[src/rtl/pipe_elastic_stage.sv]
// ---------------------------------------------------------------------------
// pipe_elastic_stage
//   Elastic inter-stage register carrying one packed DATA_W-bit stage bundle
//   with a valid/ready handshake. With SKID=1 a 2-entry skid buffer makes
//   in_ready a pure state decode, so back-pressure never forms a
//   combinational path across the stage. With SKID=0 it is a single register
//   whose in_ready follows out_ready combinationally. A synchronous flush
//   squashes all held entries to an all-zero bubble.
//
// Parameters:
//   DATA_W  width of the stage bundle
//   SKID    1: 2-entry skid buffer, registered in_ready; 0: single register
//
// Ports:
//   clk        stage clock, rising edge
//   reset      asynchronous, active-high reset
//   in_valid   upstream bundle valid
//   in_ready   stage can accept this cycle
//   in_data    upstream bundle
//   out_valid  head entry valid
//   out_ready  downstream accepts head this cycle
//   out_data   head entry bundle
//   flush      synchronous squash of all held entries
//   count      occupancy 0..2 (0..1 when SKID=0)
//   stall_cnt  (only with PIPE_ELASTIC_STAGE_PERF_EN defined) saturating
//              count of cycles with out_valid=1 and out_ready=0
//
// Optional feature macro: PIPE_ELASTIC_STAGE_PERF_EN
// ---------------------------------------------------------------------------
module pipe_elastic_stage #(
    parameter int DATA_W = 32,
    parameter int SKID   = 1
) (
    input  logic              clk,
    input  logic              reset,
    input  logic              in_valid,
    output logic              in_ready,
    input  logic [DATA_W-1:0] in_data,
    output logic              out_valid,
    input  logic              out_ready,
    output logic [DATA_W-1:0] out_data,
    input  logic              flush,
    output logic [1:0]        count
`ifdef PIPE_ELASTIC_STAGE_PERF_EN
    ,
    output logic [31:0]       stall_cnt
`endif
);

    typedef enum logic [1:0] {
        EMPTY = 2'd0,
        ONE   = 2'd1,
        FULL  = 2'd2
    } state_t;

    state_t            state, state_d;
    logic [DATA_W-1:0] main_q, main_d;
    logic [DATA_W-1:0] skid_q, skid_d;
    logic              accept, emit;

    assign accept = in_valid & in_ready;
    assign emit   = out_valid & out_ready;

    // State and data registers
    always_ff @(posedge clk or posedge reset) begin
        if (reset) begin
            state  <= EMPTY;
            main_q <= '0;
            skid_q <= '0;
        end else begin
            state  <= state_d;
            main_q <= main_d;
            skid_q <= skid_d;
        end
    end

    // Next state and data. main always holds the head, skid the younger
    // entry, so draining FULL moves skid into main to keep FIFO order.
    always_comb begin
        state_d = state;
        main_d  = main_q;
        skid_d  = skid_q;
        if (flush) begin
            // Squash wins over everything; an accept in this cycle is dropped.
            state_d = EMPTY;
            main_d  = '0;
            skid_d  = '0;
        end else begin
            case (state)
                EMPTY: begin
                    if (accept) begin
                        state_d = ONE;
                        main_d  = in_data;
                    end
                end
                ONE: begin
                    if (accept && emit) begin
                        main_d = in_data;
                    end else if (accept) begin
                        // Only reachable with a skid buffer: with SKID=0
                        // in_ready needs out_ready while ONE.
                        if (SKID != 0) begin
                            state_d = FULL;
                            skid_d  = in_data;
                        end
                    end else if (emit) begin
                        state_d = EMPTY;
                        main_d  = '0;
                    end
                end
                FULL: begin
                    if (SKID == 0) begin
                        state_d = EMPTY;
                        main_d  = '0;
                        skid_d  = '0;
                    end else if (emit) begin
                        state_d = ONE;
                        main_d  = skid_q;
                        skid_d  = '0;
                    end
                end
                default: begin
                    state_d = EMPTY;
                    main_d  = '0;
                    skid_d  = '0;
                end
            endcase
        end
    end

    // Outputs decoded from state
    always_comb begin
        out_valid = (state != EMPTY);
        out_data  = main_q;
        case (state)
            ONE:     count = 2'd1;
            FULL:    count = 2'd2;
            default: count = 2'd0;
        endcase
        if (SKID != 0)
            in_ready = (state != FULL);
        else
            in_ready = !out_valid || out_ready;
    end

`ifdef PIPE_ELASTIC_STAGE_PERF_EN
    // Stall counter: survives flush, cleared by reset only, saturates.
    always_ff @(posedge clk or posedge reset) begin
        if (reset)
            stall_cnt <= '0;
        else if (out_valid && !out_ready && (stall_cnt != 32'hFFFF_FFFF))
            stall_cnt <= stall_cnt + 32'd1;
    end
`endif

endmodule

[config.mk]
export PLATFORM = asap7
export DESIGN_NAME = pipe_elastic_stage
export DESIGN_NICKNAME = d
export VERILOG_FILES = /design/src/rtl/pipe_elastic_stage.sv
export SDC_FILE = /design/constraint.sdc
export NUM_CORES = 1
export LEC_CHECK = 0
export BUFFER_PORTS_ARGS = -buffer_cell BUFx2_ASAP7_75t_R
export CAP_MARGIN = 20
export CORE_MARGIN = 1
export CORE_UTILIZATION = 58
export CORNER = WC
export DETAILED_ROUTE_END_ITERATION = 16
export PLACE_DENSITY = 0.83
export SLEW_MARGIN = 20
export SYNTH_ARGS = -nofsm -noshare
export SYNTH_HDL_FRONTEND = slang
export SYNTH_SLANG_ARGS = --single-unit
[constraint.sdc]
# times in ps, capacitances in fF
create_clock -name clk -period 440 [get_ports clk]
set_input_delay 88 -clock clk [delete_from_list [all_inputs] [get_ports clk]]
set_output_delay 88 -clock clk [all_outputs]
set_load 5 [all_outputs]
**After elaboration in Yosys (flattened, before gate mapping)**

Cells that the tools add are included.

- Register bits after elaboration: 66
- Latch bits: 0
- Bits in writable memories: 0
- ROM bits: 0
- Input bits: 37
- Output and inout bits: 36
- Logic and storage cells: 40
- Memories: 0

- Add/subtract/negate cells: 0
- Multipliers: 0
- Divide/modulo/power cells: 0
- Order comparisons: 0
- Eq/ne operators: 11
- Shift-type cells: 0
- Multiplexer cells: 18
- Bitwise logic cells: 2
- Reductions and logical operators: 6

Operators by type and width:

| kind | count |
|---|---|
| 32-bit two-way mux | 8 |
| 32-bit one-hot mux with 3 select lines | 2 |
| 2-bit two-way mux | 6 |
| 3-bit != test, second input constant | 4 |
| 4-bit != test, second input constant | 3 |
| 4-bit AND reduction | 3 |
| 2-bit one-hot mux with 3 select lines | 1 |
| 2-bit != test, second input constant | 2 |
| 2-bit one-hot mux with 2 select lines | 1 |
| 1-bit bitwise AND | 2 |
| 2-bit by 1-bit equality test with 1-bit output, second input constant | 1 |
| 2-bit equality test, second input constant | 1 |
| 2-bit logical NOT | 1 |
| 2-bit nonzero test | 1 |
| 1-bit logical AND | 1 |

**Longest topological paths before layout**

Gate-level depths: netlist of the first run.

- Depth after elaboration: 7
- Depth in mapped cells: 7
- Depth with buffers taken out: 4

**Worst setup path before layout of the first run**

No wires, ideal clock.

- Path kind: register to register
- From: register state[0]
- To: register main_q[0], in the netlist out_data[0]
- Setup time: 37.0 ps
- Arrival: 318.3 ps
- Setup slack: 84.7 ps
- Stages on the path, launching flop included: 7
- Clock period less this slack: 355.3 ps
- Path through: DFFASRHQNx1 > BUFx6f > AOI21x1 > OR3x2 > BUFx6f > OA22x2 > OAI21x1

- Word-level cells in the longest chain between the ends: 6
- Elaborated cells between the ends (all ways): 16
- Those cells by class: 7 x eq/ne; 3 x mux; 2 x bitwise; 4 x reduce/logical

RTL lines:

| what | RTL line | text |
|---|---|---|
| start: declaration | 56 | `state_t state, state_d;` |
| start signal: assignment | 71 | `state <= state_d;` |
| 2-bit != test / 2-bit nonzero test (equally long branches) | 141, 133 |  |
| 1-bit bitwise AND (on tied branches) | 61, 62 |  |
| 1-bit logical AND | 97 | `if (accept && emit) begin` |
| 32-bit two-way mux | 97 |  |
| 32-bit one-hot mux with 3 select lines | 89 | `case (state)` |
| 32-bit two-way mux | 83 | `if (flush) begin` |
| end signal: assignment | 72 | `main_q <= main_d;` |
| end: declaration | 57 | `logic [DATA_W-1:0] main_q, main_d;` |

Several ways; a longest one is shown, not always the timed one.
A chain may end at the register's enable or synchronous reset.

**Worst setup path after layout of the first run**

- From: register state[0]
- To: register main_q[1], in the netlist out_data[1]

Same word-level chain as after synthesis.

==> results of run 1 <==
-- registers in the layout, summed over array words and instances, names as in the netlist --
signal    count
skid_q       32
state         2
out_data     32
-- area by class of cell --
cell class	count	area share, %
sequential	66	36.0
clock buffer	14	2.18
timing repair buffer	110	12.8
multi-input combinational	183	37.1
clock inverter	2	0.252
tap	72	3.02
inverter	70	4.57
tie	66	4.15
-- worst max-delay path by stage --
stage | startpoint | endpoint | slack [ps]
2_1_floorplan | reset | out_data[0] | 52
3_3_place_gp | state[0] | skid_q[21] | 31
3_5_place_dp | state[0] | skid_q[6] | 31
4_1_cts | state[0] | out_valid | 0.7
5_1_grt | state[0] | count[1] | -4
6_report | state[0] | out_data[1] | 6
-- synthesized netlist by cell type (2+ instances only) --
library cell	n	share of area [%]
OA22x2	32	8.1
BUFx2	22	2.8
OR5x1	32	6.5
AOI21x1	2	0.40
OR3x1	3	0.45
OAI21x1	64	13
AO21x1	3	0.45
INVx1	67	5.1
OA21x2	2	0.35
NAND2x1	5	0.76
INVx2	2	0.20
BUFx3	8	1.2
BUFx6f	10	2.5
AO211x2	33	13
DFFASRHQNx1	66	43
-- power groups by stage --
stage	clock network [mW]	logic (mW)	registers, mW
5_1_grt	0.104	0.0882	0.105
2_1_floorplan	0	0.0649	0.106
6_report	0.0983	0.0846	0.105
4_1_cts	0.0984	0.0824	0.105
3_3_place_gp	0	0.0801	0.107
3_5_place_dp	0	0.0808	0.107
-- logic make-up after synthesis --
| logic type | count (synthesis) |
|---|---|
| flops | 66 |
| other cells | 1 |
| buf+inv | 110 |
| simple gates | 46 |
| compound gates | 137 |
-- metrics by stage --
step | TNS [ps] | area (um2) | util (%) | hold WS [ps] | setup WS (ps)
after floorplan | 0 | 60.5 | - | 79.0 | 52.2
after global placement | 0 | 66.3 | 68.7 | 81.0 | 31.2
after detailed placement | 0 | 66.3 | 68.7 | 82.3 | 31.2
after CTS | 0 | 68.7 | 71.2 | 20.8 | 0.746
after global routing | -8.58 | 69.5 | 72.0 | 15.1 | -4.50
final | 0 | 69.5 | 72.0 | 17.3 | 5.86
-- worst max-delay path: cells and delay by family (launching register included) --
| family | cells | cell delay [ps] |
|---|---|---|
| AO/OA/AOI/OAI | 3 | 131 |
| buffers and inverters | 2 | 131 |
| flip-flops | 1 | 130 |
| AND/OR/NAND/NOR | 1 | 29 |
-- metal layers --
layer  up-vias  global-route usage (%)  share of wire (%)  routed length (um)
M7           -                       0                  0                   0
M6           0                       0                  0                   0
M5           0                    3.61                3.6                  45
M4          52                    2.89                 12                 155
M3         358                    20.4                 50                 618
M2        2295                    24.4                 34                 425
M1        1502                       -                  -                   -
-- repair_timing --
item,CTS,global route
setup buffers,7,8
pin swaps,0,1
resized for setup,7,7
setup endpoints to repair,4,33
cloned,0,1
==> results.sh, run 1 <==
export IMPL_cts_tree="built"
export IMPL_pwr_share_comb_pct=29.4
export IMPL_clock_root_buffer="BUFx2"
export IMPL_setup_viol_count_final=0
export IMPL_final_common_cell="BUFx2"
export IMPL_fin_skew_ps=9.15
export IMPL_leakagePower_nw=697
export IMPL_clock_sinks=66
export IMPL_finalCritPeriodShare_pct=98.7
export IMPL_final_antenna_net_count=0
export IMPL_drcViolationCount=0
export IMPL_dieArea_um2=143
export IMPL_cts_hold_buf=0
export IMPL_regToRegSetupSlack_ps=6
export IMPL_slowest_stage="DFFASRHQNx1"
export IMPL_synth_simple_area_share_pct=8.82
export IMPL_slew_headroom_pct=46.2
export IMPL_synthArstFlopShare_pct=100
export IMPL_crit_path_start_kind="flip-flop"
export IMPL_hold_viol=0
export IMPL_crit_chain="BUFx2, AND2x4, AO211x2, BUFx3, AO211x2, OAI21x1"
export IMPL_end_kind="flip-flop"
export IMPL_cts_buffers=9
export IMPL_cp_required_ps=530
export IMPL_synth_compound_area_share_pct=35.8
export IMPL_grt_overflow_total=0
export IMPL_ys_ff_latch=66
export IMPL_max_vdd_ir_drop_uv=1660
export IMPL_num_antenna_cells=0
export IMPL_via_count=4207
export IMPL_cp_max_fo=23
export IMPL_worstPathArrival_ps=524
export IMPL_track_usage_pct=10.4
export IMPL_grt_pass1_wl_um=1970
export IMPL_layout_nets=543
export IMPL_rsz0062_at_grt="yes"
export IMPL_worstSkewPairLatency_ps=96
export IMPL_port_buffers=72
export IMPL_dpl_cell_count=551
export IMPL_wl_per_cell_um=2.13
export IMPL_grt_max_degree=37
export IMPL_synth_cell_area_um2=57.7
export IMPL_critPathMaxStageDelay_ps=130
export IMPL_path_class="flip-flop to flip-flop"
export IMPL_synth_cell_type_count=24
export IMPL_drt_first_pass_iters=3
export IMPL_clockBufferDepth=2
export IMPL_initial_core_util_pct=59.7
export IMPL_wl_um=1240
export IMPL_drtIter0Drc=137
export IMPL_seqPwrFrac_pct=36.4
export IMPL_ys_warn_count=1
export IMPL_reg2reg_from="state[0]"
export IMPL_syn_area_per_cell_um2=0.160
export IMPL_cp_common_cell="AO211x2"
export IMPL_period_minus_slack_ps=434
export IMPL_synth_comb_area_leader="compound AO/OA/AOI/OAI gates"
export IMPL_status="finished clean"
export IMPL_gp_congestion=0.533
export IMPL_clk_pin_slew_worst_paths_ps=57
export IMPL_multi_input_area_um2=25.8
export IMPL_syn2layout_area_growth_pct=20.5
export IMPL_final_cell_mix="BUFx2 (97), DFFASRHQNx1 (66), TIEHIx1 (66)"
export IMPL_p_clk_share_pct=34.2
export IMPL_rows=36
export IMPL_synth_fa_ha_area_share_pct=0
export IMPL_drive_gt1_share_pct=39.9
export IMPL_reg2reg_to="out_data[1]"
export IMPL_htreeDepth=3
export IMPL_switching_share_pct=38.4
export IMPL_worstRegToRegCells=6
export IMPL_p_int_mw=0.177
export IMPL_ys_flop_type="DFFASRHQNx1"
export IMPL_power_switching_mw=0.110
export IMPL_min_path_type="input pin to asynchronous set/reset pin"
export IMPL_coreArea_um2=96.6
export IMPL_fin_cells=583
export IMPL_power_total_mw=0.288
export IMPL_viasPerCell=7.22
export IMPL_die_h_um=12.0
export IMPL_p_per_area_nw_per_um2=4140
export IMPL_first_global_vias=3906
export IMPL_cap_violations=0
export IMPL_slew_violations=0
export IMPL_synth_xor_area_share_pct=0
export IMPL_hpwl_um=814
export IMPL_io_pins=73
export IMPL_fillers=473
export IMPL_ff_latch_area_um2=25.0
export IMPL_synthCells=360
export IMPL_chipWidth_um=12.0
export IMPL_ys_seq_area_share_pct=43.4
export IMPL_fmax_ghz=2.30
export IMPL_worstMarginPinSlew_ps=172
(Power assumes the default switching activity.)
==> run 2: changes to the inputs <==
--- a/config.mk
+++ b/config.mk
@@ -5,13 +5,13 @@
 export SDC_FILE = /design/constraint.sdc
 export NUM_CORES = 1
 export LEC_CHECK = 0
-export BUFFER_PORTS_ARGS = -buffer_cell BUFx2_ASAP7_75t_R
 export CAP_MARGIN = 20
 export CORE_MARGIN = 1
-export CORE_UTILIZATION = 58
+export CORE_UTILIZATION = 57
 export CORNER = WC
 export DETAILED_ROUTE_END_ITERATION = 16
-export PLACE_DENSITY = 0.83
+export DONT_BUFFER_PORTS = 1
+export PLACE_DENSITY = 0.78
 export SLEW_MARGIN = 20
 export SYNTH_ARGS = -nofsm -noshare
 export SYNTH_HDL_FRONTEND = slang
==> constraint.sdc (replaced) <==
# times in ps, capacitances in fF
create_clock -name clk -period 353 [get_ports clk]
set_input_delay 70.6 -clock clk [delete_from_list [all_inputs] [get_ports clk]]
set_output_delay 70.6 -clock clk [all_outputs]
set_load 1 [all_outputs]
==> run 2 against run 1 <==
Net effect:
- the flow now finishes with violations (setup timing)
- critical path type unchanged
- utilization shrank 1.4 points
- sequential share of layout area grew 0.52 points
- combinational power grew 5.2%
- worst setup slack lost 45 ps
- maximum frequency grew 11%
- count of clock-buffer cells in the layout grew 1
- power grew 15%
==> results.sh, run 2 (synthesis results as in run 1) <==
export IMPL_drtIter0Drc=116
export IMPL_io_pins=73
export IMPL_clk_pin_slew_worst_paths_ps=54
export IMPL_coreArea_um2=97.1
export IMPL_port_buffers=0
export IMPL_clock_sinks=66
export IMPL_wl_um=1260
export IMPL_min_path_type="input pin to asynchronous set/reset pin"
export IMPL_status="finished with violations"
export IMPL_finalCritPeriodShare_pct=111
export IMPL_cp_max_fo=10
export IMPL_slew_violations=0
export IMPL_period_minus_slack_ps=392
export IMPL_max_vdd_ir_drop_uv=2000
export IMPL_cap_violations=0
export IMPL_worstPathArrival_ps=458
export IMPL_path_class="flip-flop to flip-flop"
export IMPL_worstSkewPairLatency_ps=94
export IMPL_first_global_vias=3918
export IMPL_hpwl_um=798
export IMPL_initial_core_util_pct=59.4
export IMPL_rsz0062_at_grt="yes"
export IMPL_syn2layout_area_growth_pct=18.8
export IMPL_fmax_ghz=2.55
export IMPL_num_antenna_cells=0
export IMPL_reg2reg_to="out_data[16]"
export IMPL_power_total_mw=0.330
export IMPL_dieArea_um2=145
export IMPL_wl_per_cell_um=2.29
export IMPL_grt_overflow_total=0
export IMPL_violations="setup timing"
export IMPL_cts_buffers=9
export IMPL_rows=36
export IMPL_gp_congestion=0.537
export IMPL_drive_gt1_share_pct=35.6
export IMPL_fin_skew_ps=8.49
export IMPL_clockBufferDepth=2
export IMPL_end_kind="flip-flop"
export IMPL_viasPerCell=7.44
export IMPL_regToRegSetupSlack_ps=-39
export IMPL_layout_nets=509
export IMPL_track_usage_pct=10.7
export IMPL_whs_ps=5.30
export IMPL_grt_max_degree=66
export IMPL_leakagePower_nw=693
export IMPL_die_h_um=12.1
export IMPL_worstRegToRegCells=7
export IMPL_clock_root_buffer="BUFx2"
export IMPL_drt_first_pass_iters=4
export IMPL_cts_tree="built"
export IMPL_p_per_area_nw_per_um2=4820
export IMPL_crit_path_start_kind="flip-flop"
export IMPL_reg2reg_from="state[0]"
export IMPL_cp_required_ps=419
export IMPL_slew_headroom_pct=56.1
export IMPL_final_antenna_net_count=0
export IMPL_worstMarginPinSlew_ps=140
export IMPL_chipWidth_um=12.1
export IMPL_fin_ws_ps=-38.9
export IMPL_htreeDepth=3
export IMPL_final_cell_mix="DFFASRHQNx1 (66), TIEHIx1 (66), INVx1 (65)"
export IMPL_drcViolationCount=0
export IMPL_via_count=4083
export IMPL_grt_pass1_wl_um=2020
export IMPL_setup_viol_count_final=68
export IMPL_hold_viol=0
==> run 2: changes by cell type in the layout (fill, tap and decap cells not counted), moves of 2 or more <==
| cell | change |
|---|---|
| BUFx10 | -2 |
| BUFx12f | +4 |
| BUFx2 | -43 |
| BUFx3 | -6 |
| BUFx6f | +11 |
| BUFx8 | +2 |
==> run 2: power breakdown <==
part           switching [mW]  total [mW]  internal [mW]  leakage [nW]
registers             0.00788       0.130          0.122           129
clock network          0.0593       0.111         0.0514          23.2
logic                  0.0508      0.0890         0.0377           541
total                   0.118       0.330          0.211           693
==> run 2: worst max-delay path by stage <==
| stage | from | to | slack, ps | cells after the start |
|---|---|---|---|---|
| 2_1_floorplan | state[0] | out_data[16] | -0.8 | 6 |
| 3_3_place_gp | state[0] | out_data[24] | -5 | 5 |
| 3_5_place_dp | state[0] | out_data[27] | -12 | 5 |
| 4_1_cts | state[1] | count[1] | -28 | 5 |
| 5_1_grt | state[1] | count[1] | -51 | 5 |
| 6_report | state[0] | out_data[16] | -39 | 7 |
==> run 2: layout make-up <==
| cell class | instances | area, um2 |
|---|---|---|
| timing repair buffer | 76 | 8.02 |
| sequential | 66 | 25.0 |
| tap | 72 | 2.10 |
| clock buffer | 15 | 1.43 |
| inverter | 70 | 3.21 |
| tie | 66 | 2.89 |
| multi-input combinational | 183 | 25.8 |
| clock inverter | 1 | 0.0729 |
| fill | 456 | 28.6 |
==> run 2: repair_timing <==
item	CTS	global route
setup endpoints to repair	69	66
cloned	3	1
hold buffers	36	0
endpoints found under the hold margin	84	0
pin swaps	21	16
setup buffers	10	1
==> run 2: metrics by stage <==
step                TNS [ps]  area (um2)  std cells  util (%)  setup slack, ps
detailed placement      -425        61.7        482      63.5            -12.2
floorplan              -23.1        60.6        425         -           -0.796
global route           -2520        68.5        549      70.6            -51.0
global placement        -123        61.7        482      63.5            -4.97
CTS                     -773        67.6        547      69.7            -27.8
finish                 -2044        68.5        549      70.6            -38.9
==> run 2: per-layer routing <==
layer / up-vias / GRT usage (%) / wire length, um
M1: 1434 / - / -
M2: 2220 / 24.9 / 411
M3: 369 / 21.3 / 632
M4: 60 / 2.72 / 165
M5: 0 / 3.42 / 48
M6: 0 / 0 / 0
M7: - / 0 / 0
==> run 2: worst max-delay path, stage by stage, from the launching register on <==
cell and delay [ps]:
DFFASRHQNx1 107, BUFx3 46, BUFx6f 27, AOI21x1 10, OR3x2 70, BUFx6f 41
OA22x2 41, OAI21x1 21
==> run 3: changes to the inputs <==
--- a/config.mk
+++ b/config.mk
@@ -5,13 +5,14 @@
 export SDC_FILE = /design/constraint.sdc
 export NUM_CORES = 1
 export LEC_CHECK = 0
+export ABC_AREA = 1
 export CAP_MARGIN = 20
 export CORE_MARGIN = 1
-export CORE_UTILIZATION = 57
+export CORE_UTILIZATION = 58
 export CORNER = WC
 export DETAILED_ROUTE_END_ITERATION = 16
 export DONT_BUFFER_PORTS = 1
-export PLACE_DENSITY = 0.78
+export PLACE_DENSITY = 0.79
 export SLEW_MARGIN = 20
 export SYNTH_ARGS = -nofsm -noshare
 export SYNTH_HDL_FRONTEND = slang
==> run 3 against run 2 <==
Net effect:
- the run still ends with setup timing unresolved
- power grew 87%
- sequential power up 35%
- cell area grew 19%
- critical path type unchanged
==> results.sh, run 3 <==
export IMPL_status="finished with violations"
export IMPL_violations="setup timing"
export IMPL_whs_ps=9.83
export IMPL_gp_congestion=0.546
export IMPL_rows=38
export IMPL_synth_cell_area_um2=63.4
export IMPL_grt_overflow_total=0
export IMPL_cap_violations=0
export IMPL_cp_required_ps=418
export IMPL_power_switching_mw=0.264
export IMPL_yosys_cell_count_top_type="OAI21x1"
export IMPL_ys_ff_latch=66
export IMPL_first_global_vias=4381
export IMPL_wl_per_cell_um=1.89
export IMPL_drtIter0Drc=92
export IMPL_finalCritPeriodShare_pct=115
export IMPL_worstMarginPinSlew_ps=214
export IMPL_via_count=4694
export IMPL_synthArstFlopShare_pct=100
export IMPL_tns_ps=-2900
export IMPL_ys_top_cells_by_area="DFFASRHQNx1 (39%), OAI21x1 (24%), NAND2x1 (10%)"
export IMPL_postPlaceCellArea_um2=69.9
export IMPL_initial_core_util_pct=59.2
export IMPL_fillers=461
export IMPL_synth_cell_type_count=24
export IMPL_pre_cts_ws_ps=-32.3
export IMPL_layout_nets=680
export IMPL_cts_tree="built"
export IMPL_htreeDepth=3
export IMPL_fmax_ghz=2.46
export IMPL_synthCells=466
export IMPL_clock_root_buffer="BUFx2"
export IMPL_worstSkewPairLatency_ps=97
export IMPL_p_clk_share_pct=18.7
export IMPL_crit_path_start_kind="flip-flop"
export IMPL_wl_um=1370
export IMPL_ys_warn_count=1
export IMPL_coreArea_um2=107
export IMPL_clockBufferDepth=2
export IMPL_final_common_cell="OAI21x1"
export IMPL_max_vdd_ir_drop_uv=3290
export IMPL_cp_max_fo=6
export IMPL_seqPwrFrac_pct=28.5
export IMPL_p_per_area_nw_per_um2=7600
export IMPL_drive_gt1_share_pct=31.0
export IMPL_pwr_share_comb_pct=52.8
export IMPL_fin_ws_ps=-54.2
export IMPL_slowest_stage="DFFASRHQNx1"
export IMPL_fin_cells=724
export IMPL_syn2layout_area_growth_pct=28.4
export IMPL_switching_share_pct=42.7
export IMPL_leakagePower_nw=911
export IMPL_dieArea_um2=155
export IMPL_ys_flop_type="DFFASRHQNx1"
export IMPL_synth_top_area_share_pct=39.5
export IMPL_critPathMaxStageDelay_ps=119
export IMPL_crit_chain="INVx4, BUFx6f, NAND2x2, NAND2x1, AO21x2, BUFx6f, BUFx12f, NAND2x2, OAI21x1"
export IMPL_slew_violations=0
export IMPL_drt_first_pass_iters=3
export IMPL_num_antenna_cells=0
export IMPL_final_cell_mix="OAI21x1 (130), BUFx2 (92), INVx1 (72)"
export IMPL_viasPerCell=6.48
export IMPL_clock_sinks=66
export IMPL_path_class="flip-flop to flip-flop"
export IMPL_period_minus_slack_ps=407
export IMPL_io_pins=73
export IMPL_hold_viol=0
export IMPL_grt_max_degree=34
export IMPL_min_path_type="input pin to flip-flop"
export IMPL_track_usage_pct=11.1
export IMPL_final_antenna_net_count=0
export IMPL_worstPathArrival_ps=472
export IMPL_finalInstanceArea_um2=81.4
export IMPL_fin_skew_ps=10.7
export IMPL_cts_buffers=9
export IMPL_chipWidth_um=12.5
export IMPL_p_int_mw=0.354
export IMPL_synth_top_area_cell="DFFASRHQNx1"
export IMPL_synth_commonest_cells="OAI21x1 (130), INVx1 (75), NAND2x1 (74)"
export IMPL_ys_seq_area_share_pct=39.5
export IMPL_syn_area_per_cell_um2=0.136
export IMPL_setup_viol_count_final=69
export IMPL_clk_pin_slew_worst_paths_ps=49
export IMPL_rsz0062_at_grt="yes"
export IMPL_hpwl_um=867
export IMPL_slew_headroom_pct=33.1
export IMPL_end_kind="flip-flop"
export IMPL_port_buffers=0
export IMPL_grt_pass1_wl_um=2170
export IMPL_drcViolationCount=0
export IMPL_dpl_cell_count=617
export IMPL_die_h_um=12.5
-- run 3: changes by cell type after synthesis, sizes merged, moves of 7 or more --
cell | before | now
AO21 | 3 | 34
AO211 | 33 | 0
INV | 70 | 77
NAND2 | 6 | 105
OA22 | 32 | 0
OAI21 | 64 | 130
OR5 | 32 | 0
-- run 3: per-stage QoR --
stage	utilization [%]	total power, mW
after floorplan	-	0.403
final	76.1	0.619
after global routing	76.1	0.640
after detailed placement	65.4	0.436
after global placement	65.4	0.432
after CTS	73.8	0.612
-- run 3: metal layers --
layer | wire length (um) | global-route usage [%] | vias to the layer above | part of all wire (%)
M1 | - | - | 1754 | -
M6 | 0 | 0 | 0 | 0
M7 | 0 | 0 | - | 0
M5 | 60 | 3.29 | 0 | 4.4
M3 | 678 | 22.6 | 355 | 50
M4 | 189 | 3.92 | 61 | 14
M2 | 438 | 24.8 | 2524 | 32
-- run 3: worst paths after layout --
path	cells past startpoint	slack (ps)	end	startpoint
max	9	-54	out_data[21]	state[0]
min	3	10	skid_q[31]	in_data[31]
max reg2reg	9	-54	out_data[21]	state[0]
min reg2reg	3	97	skid_q[29]	skid_q[29]
max in group asynchronous	3	256	skid_q[11]	reset
min in group asynchronous	3	11	skid_q[29]	reset
-- run 3: cell type report --
class,count,area [um2],area share [%]
clock buffers,15,1.50,1.85
tie cells,66,2.89,3.55
repair buffers,137,14.5,17.8
clock inverters,1,0.0729,0.0896
flip-flops and latches,66,25.0,30.7
well taps,76,2.22,2.72
inverters,77,3.50,4.30
multi-input cells,286,31.7,38.9
-- run 3: cell families (layout without fill, tap and decap cells) --
group                  count (synthesis)  after routing  synth area share [%]
and+or+nand+nor                      119            119                  20.1
other                                  1             66                0.0690
DFF                                   66             66                  39.5
AOI/OAI and AO/OA                    167            167                  29.2
buffers and inverters                113            230                  11.1
-- run 3: repair_timing --
action                                  4_1_cts  5_1_grt
pin swaps                                    25        5
endpoints found under the hold margin        93       28
endpoints found under the setup margin       69       69
gates cloned                                 12        0
resized for setup                            64        3
hold buffers                                 39       28
setup buffers                                 9        4
-- run 3: power groups by stage --
stage          logic [mW]  clock network, mW  registers (mW)
2_1_floorplan       0.223                  0           0.180
3_3_place_gp        0.252                  0           0.180
3_5_place_dp        0.256                  0           0.180
6_report            0.327              0.116           0.176
5_1_grt             0.341              0.122           0.178
4_1_cts             0.320              0.116           0.176
-- run 3: critical path: cells and delay by family (launching register included) --
kind	cells	cell delay, ps
buffers and inverters	4	131
DFF	1	119
and+or+nand+nor	3	62
AOI/OAI and AO/OA	2	59
